===== config.mk =====
export PLATFORM = asap7
export DESIGN_NAME = otp_serial_ctrl
export DESIGN_NICKNAME = d
export VERILOG_FILES = /design/src/rtl/otp_pkg.sv /design/src/rtl/otp_xor_bit.sv /design/src/rtl/otp_serial_ctrl.sv
export SDC_FILE = /design/constraint.sdc
export NUM_CORES = 1
export LEC_CHECK = 0
export BUFFER_PORTS_ARGS = -buffer_cell BUFx2_ASAP7_75t_R
export CORE_MARGIN = 1
export CORE_UTILIZATION = 58
export CORNER = BC
export CTS_CLUSTER_DIAMETER = 8
export DETAILED_ROUTE_END_ITERATION = 6
export PLACE_DENSITY = 0.88
export SKIP_CTS_REPAIR_TIMING = 1
export SLEW_MARGIN = 20
export SYNTH_ARGS = -nofsm -noshare
export SYNTH_HDL_FRONTEND = slang
export SYNTH_SLANG_ARGS = --single-unit

===== constraint.sdc =====
# times in ps, capacitances in fF
create_clock -name clk -period 300 [get_ports clk]
set_input_delay 15 -clock clk [delete_from_list [all_inputs] [get_ports clk]]
set_output_delay 15 -clock clk [all_outputs]
set_load 1 [all_outputs]

===== src/rtl/otp_pkg.sv =====
// Shared definitions for the bit-serial one-time-pad controller.
package otp_pkg;

  typedef enum logic [1:0] {
    IDLE,
    RUN,
    DONE
  } otp_state_t;

  localparam int OTP_MSG_BITS = 64;
  localparam int OTP_KEY_BITS = 32;

endpackage


===== src/rtl/otp_xor_bit.sv =====
// Single-bit XOR stage of the serial cipher path; kept as its own module so
// it can be swapped for a different combiner or probed on its own.
module otp_xor_bit (
  input  logic a,
  input  logic b,
  output logic out
);

  assign out = a ^ b;

endmodule


===== src/rtl/otp_serial_ctrl.sv =====
// Bit-serial one-time-pad controller. A message/key pair is latched on the
// input handshake, then one message bit and one key bit per clock (MSB first,
// key repeating every KEY_BITS bits) pass through a 1-bit XOR stage and the
// result word is assembled and offered on the output handshake.
// Optional feature macro: OTP_KEY_REUSE_DETECT_EN adds the key_reuse output,
// flagging a job whose key equals the key of the previously accepted job.
module otp_serial_ctrl
  import otp_pkg::*;
#(
  parameter int MSG_BITS = OTP_MSG_BITS,
  parameter int KEY_BITS = OTP_KEY_BITS
) (
  input  logic                        clk,
  input  logic                        rst_n,
  input  logic                        in_valid,
  output logic                        in_ready,
  input  logic [MSG_BITS-1:0]         in_msg,
  input  logic [KEY_BITS-1:0]         in_key,
  input  logic                        abort,
  output logic                        out_valid,
  input  logic                        out_ready,
  output logic [MSG_BITS-1:0]         out_data,
  output logic                        busy,
  output logic                        ser_a,
  output logic                        ser_b,
  output logic                        ser_out,
`ifdef OTP_KEY_REUSE_DETECT_EN
  output logic                        key_reuse,
`endif
  output logic [$clog2(MSG_BITS)-1:0] bit_idx
);

  localparam int IDX_W  = $clog2(MSG_BITS);
  localparam int KIDX_W = (KEY_BITS > 1) ? $clog2(KEY_BITS) : 1;
  localparam logic [IDX_W-1:0]  IDX_MAX  = IDX_W'(MSG_BITS - 1);
  localparam logic [KIDX_W-1:0] KIDX_MAX = KIDX_W'(KEY_BITS - 1);

  otp_state_t state, state_next;

  logic [MSG_BITS-1:0] msg_r;
  logic [KEY_BITS-1:0] key_r;
  logic [MSG_BITS-1:0] result_r;
  logic [KIDX_W-1:0]   key_idx;
  logic                accept;

  assign accept   = in_ready && in_valid;
  assign out_data = result_r;

  // Serial operands are only presented while a job is running, zero otherwise.
  assign ser_a = busy ? msg_r[bit_idx] : 1'b0;
  assign ser_b = busy ? key_r[key_idx] : 1'b0;

  otp_xor_bit u_xor (
    .a   (ser_a),
    .b   (ser_b),
    .out (ser_out)
  );

  // State register.
  always_ff @(posedge clk or negedge rst_n) begin
    if (!rst_n) state <= IDLE;
    else        state <= state_next;
  end

  // Next-state and handshake/status decode; abort wins over out_ready.
  always_comb begin
    state_next = state;
    in_ready   = 1'b0;
    busy       = 1'b0;
    out_valid  = 1'b0;
    case (state)
      IDLE: begin
        in_ready = 1'b1;
        if (in_valid) state_next = RUN;
      end
      RUN: begin
        busy = 1'b1;
        if (abort)                state_next = IDLE;
        else if (bit_idx == '0)   state_next = DONE;
      end
      DONE: begin
        out_valid = 1'b1;
        if (abort || out_ready) state_next = IDLE;
      end
      default: state_next = IDLE;
    endcase
  end

  // Operand capture, bit/key index counters and result assembly.
  always_ff @(posedge clk or negedge rst_n) begin
    if (!rst_n) begin
      msg_r    <= '0;
      key_r    <= '0;
      result_r <= '0;
      bit_idx  <= IDX_MAX;
      key_idx  <= KIDX_MAX;
    end else begin
      case (state)
        IDLE: begin
          if (in_valid) begin
            msg_r   <= in_msg;
            key_r   <= in_key;
            bit_idx <= IDX_MAX;
            key_idx <= KIDX_MAX;
          end
        end
        RUN: begin
          if (abort) begin
            result_r <= '0;
            bit_idx  <= IDX_MAX;
            key_idx  <= KIDX_MAX;
          end else begin
            result_r[bit_idx] <= ser_out;
            bit_idx <= (bit_idx == '0) ? IDX_MAX : bit_idx - 1'b1;
            key_idx <= (key_idx == '0) ? KIDX_MAX : key_idx - 1'b1;
          end
        end
        default: ;
      endcase
    end
  end

`ifdef OTP_KEY_REUSE_DETECT_EN
  logic [KEY_BITS-1:0] last_key;
  logic                last_key_vld;

  // Compare each accepted key with the previous one and remember it.
  always_ff @(posedge clk or negedge rst_n) begin
    if (!rst_n) begin
      last_key     <= '0;
      last_key_vld <= 1'b0;
      key_reuse    <= 1'b0;
    end else if (accept) begin
      key_reuse    <= last_key_vld && (in_key == last_key);
      last_key     <= in_key;
      last_key_vld <= 1'b1;
    end
  end
`else
  // No key history is kept in the default build.
`endif

endmodule


==> flow_summary.rst, run 1 <==
.. list-table::
   :header-rows: 1

   * - Metric
     - Value
   * - Leakage Power
     - 98.9 nW
   * - Total Negative Setup Slacks
     - -737 ps
   * - Post-placement worst setup slack
     - 3.55 ps
   * - Total placed cells including tap cells
     - 1433
   * - P per Cell Area
     - 13700 nW/um^2
   * - Vias in the first global route
     - 9641
   * - Mean area per synthesized cell
     - 0.138 sq um
   * - Largest fanout of any net on the critical path
     - 8
   * - Synth-to-layout area growth
     - 35.6%
   * - Final critical-path setup slack
     - -51.2 ps
   * - Antenna diode count
     - 0
   * - Kind of critical path
     - reg2out
   * - Non-filler cells, final
     - 1785
   * - Vias after detailed routing
     - 12906
   * - Primary flip-flop cell chosen by synthesis mapping
     - DFFASRHQNx1_ASAP7_75t_R
   * - Seq cells post-synth
     - 173
   * - Top cells by area, synth
     - DFFASRHQNx1_ASAP7_75t_R 47%, AO21x1_ASAP7_75t_R 11%, AOI21x1_ASAP7_75t_R 5.9%, NOR2x1_ASAP7_75t_R 5.2%, AND3x1_ASAP7_75t_R 5.1%
   * - Peak per-stage delay on the critical path
     - 54 ps
   * - Floorplan die area
     - 309 sq um
   * - Total routed wire length on the M2 layer
     - 1140 um
   * - TritonCTS clock tree
     - built
   * - Final critical delay including setup and external delays
     - 351 ps
   * - Run status
     - finished, violations left
   * - Worst setup skew after layout
     - 10.8 ps
   * - Violations in the final reports
     - hold timing, setup timing
   * - Class of the worst hold path
     - in2reg
   * - DR iter-0 viols
     - 299
   * - Routability-driven placement congestion ratio
     - 0.570
   * - Port Buf Inserts
     - 176
   * - Transition time of the tightest slew-check pin
     - 211 ps
   * - CTS Buffer Depth
     - 2
   * - Syn. warnings
     - 1
   * - Cell accounting for the most synthesized area
     - DFFASRHQNx1_ASAP7_75t_R
   * - Crit path arrival time
     - 336 ps
   * - Root Buffer Master
     - BUFx4_ASAP7_75t_R
   * - Cell-by-cell listing of the critical path
     - BUFx6f -> BUFx4f -> NAND2x1 -> OA211x2 -> OR3x1 -> AO22x1 -> OR4x1 -> BUFx3 -> XOR2x2 -> AND2x2 -> BUFx3
   * - Fraction of final layout cells with drive strength greater than 1
     - 43.4%
   * - Estimated wirelength of the detail-placed design
     - 2210 um
   * - Routed wirelength normalized by instance count
     - 2.30 um
   * - M3 layer wire length in the routed design
     - 2140 um
   * - Final period utilization
     - 117%
   * - Number of remaining DRC errors
     - 0
   * - Effective utilization at floorplan
     - 58.8%
   * - Post-synthesis async set-or-reset flop share
     - 100%
   * - Slowest stage cell on the critical path
     - DFFASRHQNx1_ASAP7_75t_R
   * - Remaining antenna violation count
     - 0
   * - Largest voltage drop on the vdd net
     - 0.00553 V
   * - Die Y-Extent
     - 17.6 um
   * - Aggregate routed wire length
     - 4110 um
   * - CTS Sinks
     - 173
   * - Wire length of the first global-routing pass
     - 4860 um
   * - Count of standard-cell rows
     - 57
   * - Final setup violation count
     - 65
   * - Highest attainable clock frequency
     - 2.85 GHz
   * - Area of the core
     - 239 sq um
   * - Final #Nets
     - 1760
   * - Critical path data required time
     - 285 ps
   * - Fraction of the yosys area taken by sequential cells
     - 46.6%
   * - Final cell area excluding filler cells
     - 191 sq um
   * - Overall routing resource usage
     - 12.2%
   * - Final count of pins violating max slew
     - 0
   * - Filler instances
     - 985
   * - TritonRoute pass-1 iters
     - 4
   * - Element type at the critical path start
     - flop
   * - Area after DPL
     - 161 sq um
   * - Setup repair after global routing missed its margin
     - yes
   * - Clock slew at reported path FFs
     - 16 ps
   * - Boundary Pins
     - 177
   * - Max-slew headroom at the worst pin
     - 34.2%
   * - Minimum hold slack
     - -5.01 ps
   * - Area fraction of the dominant cell type after synthesis
     - 46.6%
   * - Mapped cell area
     - 141 sq um
   * - Count of endpoints failing hold in the final timing report
     - 40
   * - Largest delay contributor family on the critical path
     - simple AND/OR/NAND/NOR gates
   * - Distinct cells, synth
     - 36
   * - Sum of M4 wire segment lengths after detailed routing
     - 605 um
   * - H-tree lvl count
     - 4
   * - Crit path buffers/inverters
     - 4
   * - CP most frequent cell
     - BUFx3_ASAP7_75t_R
   * - Clock Latency Late Sink
     - 69 ps
   * - Die width
     - 17.6 um
   * - Remaining Overflow, GRT
     - 0
   * - Pin count of the biggest net entering global routing
     - 69
   * - Per-cell via count in the routed design
     - 7.23
   * - Num CTS Buffers
     - 17
   * - Max cap viols
     - 0
   * - Cells after synthesis
     - 1020
   * - Endpoint class of the critical path
     - primary output
==> path summary, 6_finish.rpt <==
check                           start           to  slack [ps]  depth (start not counted)
min                        in_msg[40]    msg_r[40]          -5                          5
max in group asynchronous       rst_n    msg_r[41]         204                          5
min in group asynchronous       rst_n    msg_r[15]           3                          4
min reg2reg                key_idx[4]   key_idx[4]          46                          1
max                        bit_idx[1]      ser_out         -51                         11
max reg2reg                bit_idx[1]  out_data[0]         -18                         12
==> layout make-up <==
| cell class | count | area, sq um | area share, % |
|---|---|---|---|
| flip-flops and latches | 173 | 65.6 | 34.4 |
| multi-input cells | 658 | 63.4 | 33.2 |
| repair buffers | 534 | 41.1 | 21.5 |
| tie cells | 173 | 7.57 | 3.97 |
| inverters | 101 | 4.56 | 2.39 |
| clock buffers | 21 | 4.08 | 2.14 |
| well taps | 114 | 3.32 | 1.74 |
| clock inverters | 10 | 1.14 | 0.596 |
| repair inverters | 1 | 0.0875 | 0.0458 |
==> metrics by stage <==
stage	util, %	total power [mW]
finish	79.7	2.62
global route	79.7	2.66
CTS	69.6	2.33
detailed placement	67.4	1.59
global placement	67.4	1.59
floorplan	-	1.49
==> cells by family after synthesis <==
logic type | Yosys count | share of synthesized area, %
compound gates | 367 | 26.3
simple gates | 288 | 18.3
buf+inv | 188 | 8.47
flops | 173 | 46.6
xor+xnor | 3 | 0.342
other cells | 1 | 0.0311
==> where the power goes <==
part | total, mW | internal, mW | switching (mW)
clock network | 0.763 | 0.403 | 0.360
logic | 0.972 | 0.485 | 0.487
registers | 0.882 | 0.783 | 0.0985
total | 2.62 | 1.67 | 0.946
==> worst reg2reg max path, stage delays in order (launching register included) <==
cell and delay, ps:
DFFASRHQNx1_ASAP7_75t_R 54, BUFx6f_ASAP7_75t_R 25, BUFx4f_ASAP7_75t_R 19, NAND2x1_ASAP7_75t_R 8
OA211x2_ASAP7_75t_R 27, OR3x1_ASAP7_75t_R 21, AO22x1_ASAP7_75t_R 19, OR4x1_ASAP7_75t_R 29
BUFx3_ASAP7_75t_R 16, XOR2x2_ASAP7_75t_R 28, BUFx3_ASAP7_75t_R 18, BUFx4f_ASAP7_75t_R 17
AO32x1_ASAP7_75t_R 19
==> synth_stat cells, types with 2 or more instances <==
cell type,number
BUFx2_ASAP7_75t_R,71
NAND2x1_ASAP7_75t_R,22
AND2x2_ASAP7_75t_R,60
AOI21x1_ASAP7_75t_R,71
AOI221x1_ASAP7_75t_R,2
OAI21x1_ASAP7_75t_R,8
AOI22x1_ASAP7_75t_R,5
AO21x1_ASAP7_75t_R,182
INVx1_ASAP7_75t_R,98
INVx2_ASAP7_75t_R,2
NOR2x1_ASAP7_75t_R,83
AO21x2_ASAP7_75t_R,60
AND3x1_ASAP7_75t_R,82
XOR2x2_ASAP7_75t_R,2
OA211x2_ASAP7_75t_R,14
BUFx3_ASAP7_75t_R,3
AND4x1_ASAP7_75t_R,9
OAI22x1_ASAP7_75t_R,3
AO32x1_ASAP7_75t_R,7
OA21x2_ASAP7_75t_R,12
BUFx6f_ASAP7_75t_R,11
DFFASRHQNx1_ASAP7_75t_R,173
OR3x1_ASAP7_75t_R,18
OR4x1_ASAP7_75t_R,10
==> cells in the final DEF (no fill, tap or decap), types with 21 or more instances in the layout <==
master	instances
BUFx2_ASAP7_75t_R	474
AO21x1_ASAP7_75t_R	182
DFFASRHQNx1_ASAP7_75t_R	173
TIEHIx1_ASAP7_75t_R	173
INVx1_ASAP7_75t_R	97
NOR2x1_ASAP7_75t_R	83
AND3x1_ASAP7_75t_R	81
AOI21x1_ASAP7_75t_R	71
AND2x2_ASAP7_75t_R	60
AO21x2_ASAP7_75t_R	60
BUFx3_ASAP7_75t_R	41
NAND2x1_ASAP7_75t_R	21
==> registers in the layout (all words and copies together) (netlist names) <==
signal / flops
bit_idx: 6
state: 2
out_data: 64
key_r: 32
key_idx: 5
msg_r: 64
==> metal layers <==
metal  part of all wire, %  vias up  GRT usage [%]
M7                   0.049        -              0
M6                       0        2              0
M5                     5.1        2           3.16
M4                      15      217           3.64
M3                      52     1459           24.5
M2                      28     6691           28.6
M1                       -     4535              -
Power figures use the tool's default switching activity.
==> run 2: changes to the inputs <==
--- a/config.mk
+++ b/config.mk
@@ -13,2 +13,3 @@
 export DETAILED_ROUTE_END_ITERATION = 6
+export GPL_TIMING_DRIVEN = 1
 export PLACE_DENSITY = 0.88
==> constraint.sdc (replaced) <==
# times in ps, capacitances in fF
create_clock -name clk -period 300 [get_ports clk]
set_input_delay 60 -clock clk [delete_from_list [all_inputs] [get_ports clk]]
set_output_delay 60 -clock clk [all_outputs]
set_load 1 [all_outputs]
==> run 2 against run 1 <==
Effect of this change:
- the flow finishes with violations (setup timing)
- count of clock-buffer cells in the layout up 2
- cell area down 10%
- sequential power down 1%
- wire length down 24%
- combinational power down 10%
- critical path depth down 1
- register-to-register slack better by 2 ps
- non-clock buffer count down 291
- clock skew down 5.3 ps
- flip-flop and latch count unchanged
- highest routed layer is now M5
==> flow_summary.rst, run 2 (same netlist as run 1, synthesis figures left out) <==
.. list-table::
   :header-rows: 1

   * - Metric
     - Value
   * - Remaining antenna violation count
     - 0
   * - Clock slew at reported path FFs
     - 13 ps
   * - Global-route M3 utilization
     - 23.7%
   * - Violations in the final reports
     - setup timing
   * - Switching portion of total power
     - 34.3%
   * - Slack of the worst reg-to-reg path
     - -17 ps
   * - Worst Hold Path EP
     - msg_r[63]
   * - Run status
     - finished, violations left
   * - Worst setup skew after layout
     - 5.50 ps
   * - Endpoint class of the critical path
     - primary output
   * - Capture point of the worst reg-to-reg path
     - out_data[48]
   * - Estimated wirelength of the detail-placed design
     - 2190 um
   * - Die width
     - 17.6 um
   * - Max cap viols
     - 0
   * - Port Buf Inserts
     - 176
   * - TritonCTS clock tree
     - built
   * - Combinational share of power
     - 34.3%
   * - Overall routing resource usage
     - 11.8%
   * - M4 Track Usage GR
     - 3.72%
   * - TritonRoute pass-1 iters
     - 4
   * - CTS Sinks
     - 173
   * - Final period utilization
     - 123%
   * - Internal power consumption
     - 1.67 mW
   * - Count of endpoints failing hold in the final timing report
     - 0
   * - Count of standard-cell rows
     - 57
   * - Largest voltage drop on the vdd net
     - 0.00608 V
   * - Commonest cells after routing, fill and taps aside
     - 182 x AO21x1_ASAP7_75t_R, 174 x BUFx2_ASAP7_75t_R, 173 x DFFASRHQNx1_ASAP7_75t_R, 173 x TIEHIx1_ASAP7_75t_R, 97 x INVx1_ASAP7_75t_R
   * - Crit path arrival time
     - 309 ps
   * - Final setup violation count
     - 67
   * - Worst setup path start
     - bit_idx[0]
   * - Class of the worst hold path
     - in2reg
   * - Vias in the first global route
     - 9649
   * - Filler instances
     - 1169
   * - FF/Latch Area
     - 65.6 sq um
   * - Clock Power Share
     - 31.4%
   * - Routed wirelength normalized by instance count
     - 2.07 um
   * - Switching power of the nets
     - 873 uW
   * - Floorplan die area
     - 309 sq um
   * - Fraction of final layout cells with drive strength greater than 1
     - 31.6%
   * - Most frequent standard cell in the layout excluding fill and tap cells
     - AO21x1_ASAP7_75t_R
   * - Antenna diode count
     - 0
   * - Final critical-path setup slack
     - -69.1 ps
   * - Sequential fraction of design power
     - 34.3%
   * - DR iter-0 viols
     - 342
   * - Die Y-Extent
     - 17.6 um
   * - Transition time of the tightest slew-check pin
     - 141 ps
   * - CTS Buffer Depth
     - 2
   * - Pin count of the biggest net entering global routing
     - 87
   * - Leakage Power
     - 88.8 nW
   * - Wire length of the first global-routing pass
     - 4750 um
   * - Launch instance of the worst min-delay path
     - in_msg[63]
   * - Largest fanout of any net on the critical path
     - 18
   * - Final critical delay including setup and external delays
     - 369 ps
   * - Clock Latency Late Sink
     - 64 ps
   * - Final #Nets
     - 1469
   * - Final design utilization
     - 71.7%
   * - Number of remaining DRC errors
     - 0
   * - Footprint of the multi-input gates
     - 63.7 sq um
   * - Aggregate routed wire length
     - 3100 um
   * - RR Startpoint
     - bit_idx[0]
   * - Synth-to-layout area growth
     - 22.0%
   * - Element type at the critical path start
     - flop
   * - Number of cells on the worst reg-to-reg path
     - 13
   * - Max-slew headroom at the worst pin
     - 55.8%
   * - Area of the core
     - 239 sq um
   * - Routability-driven placement congestion ratio
     - 0.589
   * - P per Cell Area
     - 14800 nW/um^2
   * - Per-cell via count in the routed design
     - 7.15
   * - Vias after detailed routing
     - 10689
   * - Final count of pins violating max slew
     - 0
   * - Effective utilization at floorplan
     - 58.8%
   * - Highest attainable clock frequency
     - 2.71 GHz
   * - Kind of critical path
     - reg2out
   * - Total Negative Setup Slacks
     - -1097 ps
   * - Boundary Pins
     - 177
   * - H-tree lvl count
     - 4
   * - Critical path data required time
     - 240 ps
   * - Root Buffer Master
     - BUFx4_ASAP7_75t_R
   * - Most Crowded Layer GR
     - M2
   * - Remaining Overflow, GRT
     - 0
   * - Hold path depth
     - 2
   * - Num CTS Buffers
     - 17
   * - Grt M2 use
     - 27.8%
   * - Setup repair after global routing missed its margin
     - yes
## run 2: layout make-up
class / instances / share of cell area (%)
tie cells: 173 / 4.41
well taps: 114 / 1.94
multi-input cells: 659 / 37.1
clock inverters: 9 / 0.493
clock buffers: 23 / 2.68
repair buffers: 243 / 12.6
inverters: 101 / 2.64
flip-flops and latches: 173 / 38.2
## run 2: critical path, cell delays in order (launching register included)
cell                     delay [ps]
DFFASRHQNx1_ASAP7_75t_R          46
BUFx6f_ASAP7_75t_R               24
NAND2x2_ASAP7_75t_R              21
BUFx6f_ASAP7_75t_R               18
OAI22x1_ASAP7_75t_R               9
OR3x1_ASAP7_75t_R                21
AO22x1_ASAP7_75t_R               19
OR4x1_ASAP7_75t_R                31
XOR2x2_ASAP7_75t_R               26
AND2x2_ASAP7_75t_R               14
BUFx3_ASAP7_75t_R                12
## run 2: worst max-delay path by stage
stage	to	cells after the start
4_1_cts	ser_out	10
3_5_place_dp	ser_out	10
5_1_grt	ser_out	11
3_3_place_gp	ser_out	10
2_1_floorplan	ser_out	9
6_report	ser_out	10
## run 2: per-stage QoR
stage | worst slack (ps) | cells | area, sq um | power (mW) | hold WS [ps]
after floorplan | 8.83 | 1192 | 148 | 1.49 | 34.2
after global placement | -7.56 | 1439 | 163 | 1.60 | 44.5
after detailed placement | -11.4 | 1439 | 163 | 1.61 | 46.0
after CTS | -79.6 | 1471 | 168 | 2.39 | 7.02
after global routing | -75.8 | 1495 | 172 | 2.60 | 4.49
final | -69.1 | 1495 | 172 | 2.54 | 7.71
## run 2: power by group through the flow
stage	combinational, mW	sequential (mW)	clock, mW
floorplan	0.616	0.870	0
CTS	0.724	0.871	0.798
global route	0.902	0.876	0.825
detailed placement	0.722	0.885	0
global placement	0.714	0.884	0
finish	0.872	0.873	0.798
## run 2: metal layers
| metal | vias up | part of all wire (%) | routed length [um] |
|---|---|---|---|
| M1 | 3955 | - | - |
| M2 | 5754 | 33 | 1010 |
| M3 | 865 | 50 | 1560 |
| M4 | 115 | 13 | 415 |
| M5 | 0 | 3.7 | 114 |
| M6 | 0 | 0 | 0 |
| M7 | - | 0 | 0 |
==> run 3: changes to the inputs <==
CORE_UTILIZATION = 40   (was 58)
PLACE_DENSITY = 0.66   (was 0.88)
==> run 3 against run 2 <==
Effect of this change:
- the flow still finishes with violations (setup timing)
- first-iteration DRC count decreased by 6.1%
- die area is 39% higher
- global-route usage is 2.8 points lower
- via count down 0.33%
- hold slack lost 4.0 ps
- clock skew grew 5.3 ps
- critical endpoint unchanged
==> flow_summary.rst, run 3 (same netlist as run 1, synthesis figures left out) <==
.. list-table::
   :header-rows: 1

   * - Metric
     - Value
   * - Die Y-Extent
     - 20.8 um
   * - Peak per-stage delay on the critical path
     - 49 ps
   * - Setup repair after global routing missed its margin
     - yes
   * - Most frequent standard cell in the layout excluding fill and tap cells
     - BUFx2_ASAP7_75t_R
   * - Crit path arrival time
     - 313 ps
   * - Largest fanout of any net on the critical path
     - 15
   * - Final #Nets
     - 1505
   * - Remaining antenna violation count
     - 0
   * - Highest attainable clock frequency
     - 2.68 GHz
   * - Area of the core
     - 348 sq um
   * - Antenna diode count
     - 0
   * - Endpoint class of the critical path
     - primary output
   * - Boundary Pins
     - 177
   * - Cell-by-cell listing of the critical path
     - BUFx6f -> BUFx6f -> NOR2x1 -> AND3x1 -> AOI221x1 -> AND2x2 -> AO21x1 -> OR4x1 -> XOR2x2 -> AND2x2 -> BUFx3
   * - Vias after detailed routing
     - 10654
   * - Synth-to-layout area growth
     - 24.2%
   * - Estimated wirelength of the detail-placed design
     - 2310 um
   * - Final count of pins violating max slew
     - 0
   * - Clock Latency Late Sink
     - 69 ps
   * - RR Startpoint
     - bit_idx[1]
   * - Clock slew at reported path FFs
     - 14 ps
   * - Minimum hold slack
     - 3.66 ps
   * - Launch instance of the worst min-delay path
     - in_key[20]
   * - Final critical delay including setup and external delays
     - 373 ps
   * - Per-cell via count in the routed design
     - 6.85
   * - Die width
     - 20.8 um
   * - CTS Sinks
     - 173
   * - Class of the worst hold path
     - in2reg
   * - Max cap viols
     - 0
   * - Count of standard-cell rows
     - 69
   * - Final critical-path setup slack
     - -72.7 ps
   * - Num CTS Buffers
     - 17
   * - Run status
     - finished, violations left
   * - DR iter-0 viols
     - 321
   * - Worst Hold Path EP
     - key_r[20]
   * - Final period utilization
     - 124%
   * - Routability-driven placement congestion ratio
     - 0.555
   * - H-tree lvl count
     - 4
   * - Routed wirelength normalized by instance count
     - 2.14 um
   * - Number of remaining DRC errors
     - 0
   * - Largest voltage drop on the vdd net
     - 0.00483 V
   * - Floorplan die area
     - 431 sq um
   * - P per Cell Area
     - 14400 nW/um^2
   * - Capture point of the worst reg-to-reg path
     - out_data[0]
   * - Wire length of the first global-routing pass
     - 5010 um
   * - Leakage Power
     - 90.0 nW
   * - Count of endpoints failing hold in the final timing report
     - 0
   * - Root Buffer Master
     - BUFx4_ASAP7_75t_R
   * - Worst setup skew after layout
     - 10.8 ps
   * - Number of cells on the worst reg-to-reg path
     - 14
   * - CTS Buffer Depth
     - 2
   * - Crit path buffers/inverters
     - 3
   * - Slowest stage cell on the critical path
     - DFFASRHQNx1_ASAP7_75t_R
   * - Aggregate routed wire length
     - 3330 um
   * - Pin count of the biggest net entering global routing
     - 67
   * - TritonRoute pass-1 iters
     - 3
   * - Transition time of the tightest slew-check pin
     - 128 ps
   * - TritonCTS clock tree
     - built
   * - Power Total
     - 2.52 mW
   * - Critical path data required time
     - 240 ps
   * - Commonest cells after routing, fill and taps aside
     - 195 x BUFx2_ASAP7_75t_R, 182 x AO21x1_ASAP7_75t_R, 173 x DFFASRHQNx1_ASAP7_75t_R, 173 x TIEHIx1_ASAP7_75t_R, 97 x INVx1_ASAP7_75t_R
   * - Violations in the final reports
     - setup timing
   * - Vias in the first global route
     - 9268
   * - Slack of the worst reg-to-reg path
     - -20 ps
   * - Overall routing resource usage
     - 9.08%
   * - Max-slew headroom at the worst pin
     - 60.1%
   * - Port Buf Inserts
     - 176
   * - Effective utilization at floorplan
     - 40.4%
   * - Remaining Overflow, GRT
     - 0
   * - Largest delay contributor family on the critical path
     - simple AND/OR/NAND/NOR gates
   * - Element type at the critical path start
     - flop
   * - Fraction of final layout cells with drive strength greater than 1
     - 33.3%
   * - Hold path depth
     - 2
   * - Final setup violation count
     - 54
   * - Kind of critical path
     - reg2out
run 3: changes by cell type in the layout (fill, tap and decap cells not counted), moves of 2 or more:
cell                      delta
BUFx12f_ASAP7_75t_R          +2
BUFx3_ASAP7_75t_R           +14
BUFx24_ASAP7_75t_R           -3
INVx4_ASAP7_75t_R            -2
BUFx8_ASAP7_75t_R            +2
BUFx12_ASAP7_75t_R           -4
BUFx2_ASAP7_75t_R           +21
CKINVDCx5p33_ASAP7_75t_R     +2
run 3: metal layers:
layer	wire length (um)	GRT usage [%]	share of wire [%]	up-vias
M1	-	-	-	4026
M2	1310	22.5	39	5798
M3	1580	17.2	47	736
M4	350	2.62	11	94
M5	94	2.32	2.8	0
M6	0	0	0	0
M7	0	0	0	-
run 3: where the power goes:
part           internal, mW  switching (mW)  total, mW  leakage [nW]
logic                 0.440           0.439      0.880          66.3
clock network         0.398           0.374      0.773          4.70
registers             0.783          0.0847      0.868          19.0
run 3: worst max path at each step:
stage,from,end,slack [ps],cells past startpoint
6_report,bit_idx[1],ser_out,-73,11
5_1_grt,bit_idx[1],ser_out,-83,11
4_1_cts,bit_idx[1],ser_out,-88,10
3_5_place_dp,bit_idx[1],ser_out,-14,10
3_3_place_gp,bit_idx[1],ser_out,-10,10
2_1_floorplan,bit_idx[0],ser_out,9,9
run 3: layout make-up:
cell class / instances / area [sq um]
clock buffers: 20 / 3.95
clock inverters: 12 / 1.84
fillers: 1853 / 173
inverters: 101 / 4.53
multi-input cells: 659 / 63.6
flip-flops and latches: 173 / 65.6
well taps: 138 / 4.02
tie cells: 173 / 7.57
repair buffers: 279 / 23.7
run 3: through the flow:
step | cells | instance area (sq um) | utilization, % | setup slack (ps) | TNS, ps
floorplan | 1192 | 148 | - | 8.83 | 0
finish | 1555 | 175 | 50.2 | -72.7 | -819
global placement | 1473 | 163 | 47.0 | -10.0 | -11.7
detailed placement | 1473 | 163 | 47.0 | -14.4 | -131
CTS | 1505 | 169 | 48.6 | -88.2 | -757
global route | 1555 | 175 | 50.2 | -82.9 | -1238
